===== src/rtl/np_fm_pingpong_buffer_if.sv =====
// ----------------------------------------------------------------------------
// np_fm_pingpong_buffer_if
//   Bundles the upstream word stream and the matrix-mult controller read port
//   of the ping-pong feature-map buffer.
//
//   Signals
//     in_valid     upstream word valid             (master -> slave)
//     in_data      upstream feature-map word       (master -> slave)
//     in_ready     buffer can accept a word        (slave  -> master)
//     rd_addr      controller read address         (master -> slave)
//     rd_data      registered read data            (slave  -> master)
//     buffer_rdy   a full bank is being served     (slave  -> master)
//     product_rdy  controller finished the bank    (master -> slave)
//     full_banks   number of full banks, 0..2      (slave  -> master)
//
//   Modports
//     master  upstream producer + controller side
//     slave   the buffer itself
// ----------------------------------------------------------------------------
interface np_fm_pingpong_buffer_if #(
    parameter int unsigned DATA_W = 16,
    parameter int unsigned ADDR_W = 7
);
    logic              in_valid;
    logic [DATA_W-1:0] in_data;
    logic              in_ready;
    logic [ADDR_W-1:0] rd_addr;
    logic [DATA_W-1:0] rd_data;
    logic              buffer_rdy;
    logic              product_rdy;
    logic [1:0]        full_banks;

    modport master (
        output in_valid,
        output in_data,
        input  in_ready,
        output rd_addr,
        input  rd_data,
        input  buffer_rdy,
        output product_rdy,
        input  full_banks
    );

    modport slave (
        input  in_valid,
        input  in_data,
        output in_ready,
        input  rd_addr,
        output rd_data,
        output buffer_rdy,
        input  product_rdy,
        output full_banks
    );
endinterface


===== src/rtl/np_fm_pingpong_buffer.sv =====
// ----------------------------------------------------------------------------
// np_fm_pingpong_buffer
//   Ping-pong feature-map buffer feeding the FFN matrix-mult controller.
//   Words from the conv stage fill one DEPTH-word bank while the controller
//   reads the other. A full bank is announced with buffer_rdy and served by
//   rd_addr until the controller pulses product_rdy, which frees the bank.
//
//   Ports
//     clock        system clock, rising edge
//     reset        asynchronous, active-low
//     bus (slave)  in_valid/in_data/in_ready  upstream word stream
//                  rd_addr/rd_data            controller read port (1-cycle)
//                  buffer_rdy/product_rdy     bank handoff with the controller
//                  full_banks                 full bank count (status)
// ----------------------------------------------------------------------------
module np_fm_pingpong_buffer #(
    parameter int unsigned DATA_W = 16,
    parameter int unsigned DEPTH  = 64,
    parameter int unsigned ADDR_W = 7
) (
    input  logic                   clock,
    input  logic                   reset,
    np_fm_pingpong_buffer_if.slave bus
);

    localparam int unsigned       PTR_W      = (DEPTH > 1) ? $clog2(DEPTH) : 1;
    localparam logic [PTR_W-1:0]  LAST_PTR   = PTR_W'(DEPTH - 1);
    localparam logic [ADDR_W-1:0] DEPTH_ADDR = ADDR_W'(DEPTH);

    // Storage: two banks, never cleared by reset.
    logic [DATA_W-1:0] r_mem [2][DEPTH];

    // Control state
    logic              r_wb;          // bank being written
    logic              r_rb;          // bank being served to the controller
    logic [PTR_W-1:0]  r_wptr;        // next write slot in r_wb
    logic [1:0]        r_full_cnt;    // full banks, 0..2
    logic              r_buffer_rdy;
    logic [DATA_W-1:0] r_rd_data;

    // Combinational helpers
    logic              w_in_ready;
    logic              w_accept;
    logic              w_complete;
    logic              w_release;
    logic [1:0]        w_full_cnt_next;
    logic              w_rd_in_range;
    logic [PTR_W-1:0]  w_rd_idx;

    // Input stalls only when both banks hold unreleased data, so a word is
    // never written over a bank the controller still owns.
    assign w_in_ready = (r_full_cnt != 2'd2);
    assign w_accept   = bus.in_valid & w_in_ready;
    assign w_complete = w_accept & (r_wptr == LAST_PTR);
    assign w_release  = bus.product_rdy & r_buffer_rdy;

    assign w_rd_in_range = (bus.rd_addr < DEPTH_ADDR);
    assign w_rd_idx      = bus.rd_addr[PTR_W-1:0];

    // Completion and release in the same cycle cancel in the count.
    always_comb begin
        w_full_cnt_next = r_full_cnt;
        if (w_complete && !w_release) begin
            w_full_cnt_next = r_full_cnt + 2'd1;
        end else if (!w_complete && w_release) begin
            w_full_cnt_next = r_full_cnt - 2'd1;
        end
    end

    // Bank write port
    always_ff @(posedge clock) begin
        if (w_accept) begin
            r_mem[r_wb][r_wptr] <= bus.in_data;
        end
    end

    // Pointers, count and handshake flag
    always_ff @(posedge clock or negedge reset) begin
        if (!reset) begin
            r_wb         <= 1'b0;
            r_rb         <= 1'b0;
            r_wptr       <= '0;
            r_full_cnt   <= 2'd0;
            r_buffer_rdy <= 1'b0;
        end else begin
            if (w_accept) begin
                r_wptr <= w_complete ? '0 : r_wptr + 1'b1;
            end
            if (w_complete) begin
                r_wb <= ~r_wb;
            end
            if (w_release) begin
                r_rb <= ~r_rb;
            end
            r_full_cnt <= w_full_cnt_next;
            // Forced low for one cycle after a release so the controller
            // restarts its address at 0 before the next bank is offered.
            r_buffer_rdy <= w_release ? 1'b0 : (w_full_cnt_next != 2'd0);
        end
    end

    // Registered read port; out-of-range addresses (controller overrun) read 0.
    always_ff @(posedge clock or negedge reset) begin
        if (!reset) begin
            r_rd_data <= '0;
        end else begin
            r_rd_data <= w_rd_in_range ? r_mem[r_rb][w_rd_idx] : '0;
        end
    end

    assign bus.in_ready   = w_in_ready;
    assign bus.rd_data    = r_rd_data;
    assign bus.buffer_rdy = r_buffer_rdy;
    assign bus.full_banks = r_full_cnt;

endmodule


===== src/flat_wrapper.sv =====
// flat-port wrapper written by rule: the top's interface ports become plain ports
module np_fm_pingpong_buffer_flat 
#(
    parameter int unsigned DATA_W = 16,
    parameter int unsigned DEPTH  = 64,
    parameter int unsigned ADDR_W = 7
)
  (clock, reset, bus_in_valid, bus_in_data, bus_in_ready, bus_rd_addr, bus_rd_data, bus_buffer_rdy, bus_product_rdy, bus_full_banks);
  np_fm_pingpong_buffer_if #(.DATA_W(DATA_W), .ADDR_W(ADDR_W)) bus_i ();
  input  logic clock;
  input  logic reset;
  input wire logic [$bits(bus_i.in_valid)-1:0] bus_in_valid;
  input wire logic [$bits(bus_i.in_data)-1:0] bus_in_data;
  output wire logic [$bits(bus_i.in_ready)-1:0] bus_in_ready;
  input wire logic [$bits(bus_i.rd_addr)-1:0] bus_rd_addr;
  output wire logic [$bits(bus_i.rd_data)-1:0] bus_rd_data;
  output wire logic [$bits(bus_i.buffer_rdy)-1:0] bus_buffer_rdy;
  input wire logic [$bits(bus_i.product_rdy)-1:0] bus_product_rdy;
  output wire logic [$bits(bus_i.full_banks)-1:0] bus_full_banks;
  assign bus_i.in_valid = bus_in_valid;
  assign bus_i.in_data = bus_in_data;
  assign bus_in_ready = bus_i.in_ready;
  assign bus_i.rd_addr = bus_rd_addr;
  assign bus_rd_data = bus_i.rd_data;
  assign bus_buffer_rdy = bus_i.buffer_rdy;
  assign bus_i.product_rdy = bus_product_rdy;
  assign bus_full_banks = bus_i.full_banks;
  np_fm_pingpong_buffer #(.DATA_W(DATA_W), .DEPTH(DEPTH), .ADDR_W(ADDR_W)) u_core (.clock(clock), .reset(reset), .bus(bus_i));
endmodule

===== config.mk =====
export PLATFORM = asap7
export DESIGN_NAME = np_fm_pingpong_buffer_flat
export DESIGN_NICKNAME = d
export VERILOG_FILES = /design/src/rtl/np_fm_pingpong_buffer_if.sv /design/src/rtl/np_fm_pingpong_buffer.sv /design/src/flat_wrapper.sv
export SDC_FILE = /design/constraint.sdc
export NUM_CORES = 2
export LEC_CHECK = 0
export ABC_AREA = 1
export BUFFER_PORTS_ARGS = -buffer_cell BUFx2_ASAP7_75t_R
export CAP_MARGIN = 25
export CORE_ASPECT_RATIO = 0.9
export CORE_MARGIN = 1.2
export CORE_UTILIZATION = 43
export CORNER = BC
export CTS_BUF_LIST = BUFx4_ASAP7_75t_R BUFx8_ASAP7_75t_R
export DETAILED_ROUTE_END_ITERATION = 16
export GPL_ROUTABILITY_DRIVEN = 0
export MAX_ROUTING_LAYER = M5
export SLEW_MARGIN = 20
export SYNTH_ARGS = -nofsm -noshare
export SYNTH_HDL_FRONTEND = slang
export SYNTH_SLANG_ARGS = --single-unit

===== constraint.sdc =====
# times in ps, capacitances in fF
create_clock -name clock -period 220 [get_ports clock]
set_input_delay 0 -clock clock [delete_from_list [all_inputs] [get_ports clock]]
set_output_delay 0 -clock clock [all_outputs]
set_load 10 [all_outputs]

# Word level (Yosys, flattened, before mapping)

Memory sizes are Yosys's and may differ from the RTL's.
Index checks and enable logic that the tools add are counted.

Memories: 1
Output and inout bits: 20
Logic and storage cells: 41
Bits in writable memories: 2,048
Flip-flop bits (word level): 27
Bits of input ports: 27

Memories:

| name         | words | width | rd ports | clocked after memory_dff | write ports | line                        | RTL |
|---|---|---|---|---|---|---|---|
| u_core.r_mem | 2     | 1,024 | 1        | 0                        | 1           | np_fm_pingpong_buffer.sv:31 | `logic [DATA_W-1:0] r_mem [2][DEPTH];` |

Reductions and logical operators: 6
$add $sub $neg: 3
Bitwise gates (word level): 7
Equal/unequal tests: 2
Mux-type cells: 12
Order comparisons: 4

Operators by type and width:

| operator            | count |
|---|---|
| $mux 1024           | 1 |
| $bmux 16 s6         | 1 |
| $demux 16 s6        | 1 |
| $mux 16             | 4 |
| $ge 7x7->1 const B  | 2 |
| $not 6->7           | 2 |
| $lt 7x1->1 const B  | 1 |
| $lt 7x7->1 const B  | 1 |
| $add 6x1->6 const B | 1 |
| $eq 6x6->1 const B  | 1 |
| $mux 6              | 1 |
| $mux 2              | 2 |
| $and 1x1->1         | 3 |
| $logic_and 1x1->1   | 3 |
| $add 2x1->2 const B | 1 |
| $logic_not 1->1     | 2 |
| $mux 1              | 2 |
| $ne 2x2->1 const B  | 1 |
| $not 1->1           | 2 |
| $reduce_bool 2->1   | 1 |
| $sub 2x1->2 const B | 1 |

# Logic depth before layout (Yosys ltp)

Depth after elaboration: 9
Depth in mapped cells: 13
Mapped depth without buffers: 10

# Least setup slack after synthesis

No wires, ideal clock.

Kind: register -> register
Start point: reg u_core.r_full_cnt[1], in the netlist u_core.bus.full_banks[1]
End point: mem u_core.r_mem[0][283] (netlist bit)
Data arrival time: 224.4 ps
Stages on the path, launching flop included: 11
Period minus slack after synthesis: 239.6 ps
Slack: -19.6 ps
Buffers on the path: 2
Library setup time: 15.2 ps
Data required time: 204.8 ps
Cells stage by stage: DFFASRHQNx1 -> INVx4 -> NAND2x2 -> AND2x4 -> BUFx6f -> AND2x4 -> NAND2x2 -> NOR2x2 -> BUFx3 -> NOR2x1 -> AO21x1

Cells in the longest elaborated chain, start to end: 4

RTL lines:

| what                            | line                        | RTL |
|---|---|---|
| start: declaration              | np_fm_pingpong_buffer.sv:37 | `logic [1:0] r_full_cnt;` |
| start signal: assignment        | np_fm_pingpong_buffer.sv:95 | `r_full_cnt <= w_full_cnt_next;` |
| $ne 2x2->1                      | np_fm_pingpong_buffer.sv:52 | `assign w_in_ready = (r_full_cnt != 2'd2);` |
| net bus_in_ready                | flat_wrapper.sv:14          | `output wire logic [$bits(bus_i.in_ready)-1:0] bus_in_ready;` |
| $and 1x1->1                     | np_fm_pingpong_buffer.sv:53 | `assign w_accept = bus.in_valid & w_in_ready;` |
| $mux 1                          | np_fm_pingpong_buffer.sv:72 | `if (w_accept) begin` |
| $mux 1024 (implied by the code) | np_fm_pingpong_buffer.sv:73 | `r_mem[r_wb][r_wptr] <= bus.in_data;` |
| end: declaration                | np_fm_pingpong_buffer.sv:31 |  |

The timed path passes the listed nets, and every way through them passes these cells.

# Worst setup path in the final report

Start point: reg u_core.r_rb
End point: reg u_core.r_rd_data[8], in the netlist u_core.bus.rd_data[8]

Cells in the longest elaborated chain, start to end: 5

RTL lines:

| what                                        | line                         | RTL |
|---|---|---|
| start: declaration                          | np_fm_pingpong_buffer.sv:35  | `logic r_rb;` |
| start signal: assignment                    | np_fm_pingpong_buffer.sv:93  | `r_rb <= ~r_rb;` |
| $mem_v2 2x1024                              | n/a                          |  |
| $bmux 16 s6                                 | np_fm_pingpong_buffer.sv:107 | `r_rd_data <= w_rd_in_range ? r_mem[r_rb][w_rd_idx] : '0;` |
| $mux 16 (implied by the code) (2 in series) | np_fm_pingpong_buffer.sv:107 |  |
| $mux 16                                     | np_fm_pingpong_buffer.sv:107 |  |
| end signal: assignment                      | np_fm_pingpong_buffer.sv:107 |  |
| end: declaration                            | np_fm_pingpong_buffer.sv:39  | `logic [DATA_W-1:0] r_rd_data;` |

Every way passes these cells. The select of a mux whose other input is x is not followed.
A chain may end at the register's enable or synchronous reset.

==> flow_summary_export.csv <==
group,metric,value,unit
detailed_routing,vias,106000,
critical_path,worstSetupPathType,"reg2reg",
critical_path,endpoint_kind,"flop",
layout,drive_gt1_frac,0.292,
critical_path,timing.rr.end,"u_core.bus.rd_data[8]",
die,initial_core_util,0.432,
placed_design,dpl.hpwl,27700,µm
yosys,synth.ff_latch_count,2075,
grt,grt-ovfl-total,0,
clocking,cts_tree,"done",
sta,relSlewSlack,0.375,
clocking,cts_num_sinks,2075,
grt,grt_pass1_vias,90100,
detailed_routing,drtIter0Drc,2082,
sta,whs,19.8,ps
clocking,clk_pin_slew,12,ps
critical_path,slowest_delay,51,ps
critical_path,r2r_cells,13,
pwr,cellLeakagePower,1.09,µW
yosys,syn_inst,11500,
layout,fin_cells,12800,
sta,max_freq,3370,MHz
yosys,postSynthAreaPerCell,0.129,µm²
die,die_area,3720,µm²
sta,setup_viol,1963,
yosys,ys_types,35,
detailed_routing,drc,0,
sta,hold_violations,0,
grt,grt_max_degree,64,
critical_path,path_cells,"BUFx6f > BUFx6f > BUFx12f > BUFx6f > BUFx12f > AO21x1 > AOI21x1 > OAI21x1 > AOI21x1 > NAND2x2 > NAND2x1 > NAND2x1 > AOI21x1",
clocking,htree_levels,4,
clocking,insertion_delay,102,ps
sta,rsz0062_at_grt,"true",
worst_hold_path,hold_class,"in2async",
yosys,synth.cell_area,1480,µm²
critical_path,slowest_stage,"DFFASRHQNx1",
sta,slew_viol_final,0,
sta,finalClockSkew,9.15,ps
layout,antenna_cells,0,
layout,nets,12100,
grt,grt_pass1_wl,58500,µm
critical_path,r2r_slack,-77,ps
die,io_pins,47,
die,die_w,64.2,µm
pwr,power_density,36300,nW/µm²
critical_path,critPathLaunchType,"flop",
clocking,root_buffer,"BUFx8",
run_status,status,"finished, violations left",
critical_path,critPathMaxFanout,17,
sta,tightest_slew,200,ps
pwr,max-vdd-ir-drop,0.00997,V
yosys,yosysWarnings,1,
detailed_routing,routed_wl,41900,µm
grt,grt_use_total,0.167,
layout,area_growth,11.6,%
placed_design,placedCellCount,12000,
detailed_routing,firstDrtPassIters,4,
pwr,fin_total_pwr,59900,µW
yosys,seq_area_frac_synth,0.411,
sta,timing.final.crit_share,1.35,
sta,layout_setup_ws,-76.5,ps
run_status,violations,"negative setup slack",
clocking,cts_buffer_depth,4,
critical_path,critical_path_required,303,ps
placed_design,port_buffers,46,
die,die_y,58.0,µm
flow_run,max_cap_viol_count,0,
detailed_routing,vias_per_cell,8.22,
critical_path,r2r-start,"u_core.r_rb",
clocking,numCtsBuffers,238,
layout,fill_cells,16600,
critical_path,worst-path-buf-inv,5,
sta,final.min_clock_period,297,ps
die,core_area,3420,µm²
critical_path,crit_family,"buffers and inverters",
detailed_routing,ant_nets,0,
detailed_routing,wire_per_inst,3.27,µm
critical_path,worstPathArrival,380,ps
die,std_cell_rows,205,
-- power by group --
part	internal, µW	switching, µW	leakage, µW
clock	7410	5380	0.0559
sequential	21000	2830	0.272
combinational	11400	11800	0.759
-- how the worst max path moves through the flow --
| stage | startpoint | endpoint | cells past startpoint |
|---|---|---|---|
| 6_report | u_core.r_rb | u_core.bus.rd_data[8] | 13 |
| 5_1_grt | u_core.r_rb | u_core.bus.rd_data[3] | 13 |
| 4_1_cts | u_core.r_rb | u_core.bus.rd_data[0] | 13 |
| 3_5_place_dp | u_core.r_rb | u_core.bus.rd_data[5] | 12 |
| 3_3_place_gp | u_core.r_rb | u_core.bus.rd_data[5] | 12 |
| 2_1_floorplan | u_core.bus.full_banks[1] | u_core.r_mem[0][811] | 10 |
-- cell usage in the layout, fill, tap and decap left out, types with 4 or more instances in the layout --
master,count
AND3x2,10
AND3x1,19
NAND2x1,852
AO21x2,108
BUFx4,106
AND2x2,30
OAI21x1,621
BUFx6f,510
DFFASRHQNx1,27
NOR2x1,1717
BUFx2,226
BUFx8,311
OR2x2,224
TIEHIx1,27
AO21x1,1915
INVx3,12
NOR2x2,326
AND3x4,9
BUFx12f,54
XOR2x2,9
OA21x2,946
AOI21x1,987
NAND2x2,101
INVx2,20
INVx1,429
BUFx4f,28
DFFHQNx1,2048
AND2x4,4
OAI22x1,7
BUFx3,516
-- routing by layer --
metal	vias up	GRT usage	wire, µm	part of all wire
M7	-	-	0	0
M6	0	-	0	0
M5	0	0.0135	564	0.013
M4	529	0.0237	4310	0.10
M3	5994	0.259	20100	0.48
M2	60200	0.326	16900	0.40
M1	38800	-	-	-
-- sequential cells by signal, summed over array words and instances (netlist names) --
| register | flops |
|---|---|
| u_core.bus.full_banks | 2 |
| u_core.r_mem | 2048 |
| u_core.bus.buffer_rdy | 1 |
| u_core.r_wptr | 6 |
| u_core.bus.rd_data | 16 |
| u_core.r_wb | 1 |
| u_core.r_rb | 1 |
-- stage by stage --
| step | worst slack (ps) | utilization | setup TNS, ps | area (µm²) |
|---|---|---|---|---|
| 6_report | -76.5 | 0.483 | -34862 | 1650 |
| 5_1_grt | -81.7 | 0.483 | -47270 | 1650 |
| 4_1_cts | -60.4 | 0.475 | -23083 | 1620 |
| 3_5_place_dp | -79.3 | 0.445 | -28885 | 1520 |
| 3_3_place_gp | -83.9 | 0.445 | -26489 | 1520 |
| 2_1_floorplan | -18.0 | - | -23298 | 1480 |
-- kinds of logic (layout without fill, tap and decap cells) --
logic type / count (synthesis) / after routing / share of synthesized area
flops: 2075 / 2075 / 0.411
buf+inv: 1515 / 2223 / 0.0745
xor+xnor: 10 / 10 / 0.00109
other cells: 1 / 27 / 0.0000296
simple gates: 3298 / 3298 / 0.199
compound gates: 4587 / 4587 / 0.314
-- timing repair --
| item | CTS | global route |
|---|---|---|
| gates resized for setup | 345 | 368 |
| pin swaps | 99 | 82 |
| endpoints found under the hold margin | 2099 | 0 |
| hold buffers | 161 | 0 |
| endpoints found under the setup margin | 1829 | 2015 |
| gates cloned | 83 | 55 |
| setup buffers | 36 | 39 |
-- cell type report --
| cell class | instances | area (µm²) | share of cell area |
|---|---|---|---|
| Clock buffer | 407 | 64.1 | 0.0389 |
| Clock inverter | 30 | 2.07 | 0.00126 |
| Inverter | 439 | 19.8 | 0.0120 |
| Multi-Input combinational cell | 7895 | 781 | 0.474 |
| Sequential cell | 2075 | 607 | 0.368 |
| Tap cell | 617 | 18.0 | 0.0109 |
| Tie cell | 27 | 1.18 | 0.000716 |
| Timing Repair Buffer | 1347 | 155 | 0.0942 |
-- Yosys cell counts (all sizes together) --
| cell | number | share of area |
|---|---|---|
| NAND2 | 953 | 0.058 |
| BUF | 1076 | 0.061 |
| INV | 439 | 0.013 |
| AND3 | 38 | 0.0026 |
| AND5 | 2 | 0.00039 |
| DFFASRHQN | 27 | 0.0069 |
| OA21 | 946 | 0.065 |
| OAI21 | 621 | 0.049 |
| AO21 | 2023 | 0.12 |
| OAI22 | 7 | 0.00069 |
| AOI21 | 987 | 0.078 |
| NOR2 | 2043 | 0.12 |
| OA22 | 3 | 0.00030 |
| AND2 | 36 | 0.0023 |
| XOR2 | 9 | 0.00098 |
| XNOR2 | 1 | 0.00011 |
| DFFHQN | 2048 | 0.40 |
| AND4 | 2 | 0.00016 |
| OR2 | 224 | 0.013 |
| TIEHI | 1 | 0.000030 |
-- worst reg2reg max path, delay by kind of cell (launching register included) --
kind / cells / stage delay, ps
buffers and inverters: 5 / 104
and+or+nand+nor: 3 / 47
DFF: 1 / 51
AOI/OAI and AO/OA: 5 / 79
Power figures use the tool's default switching activity.
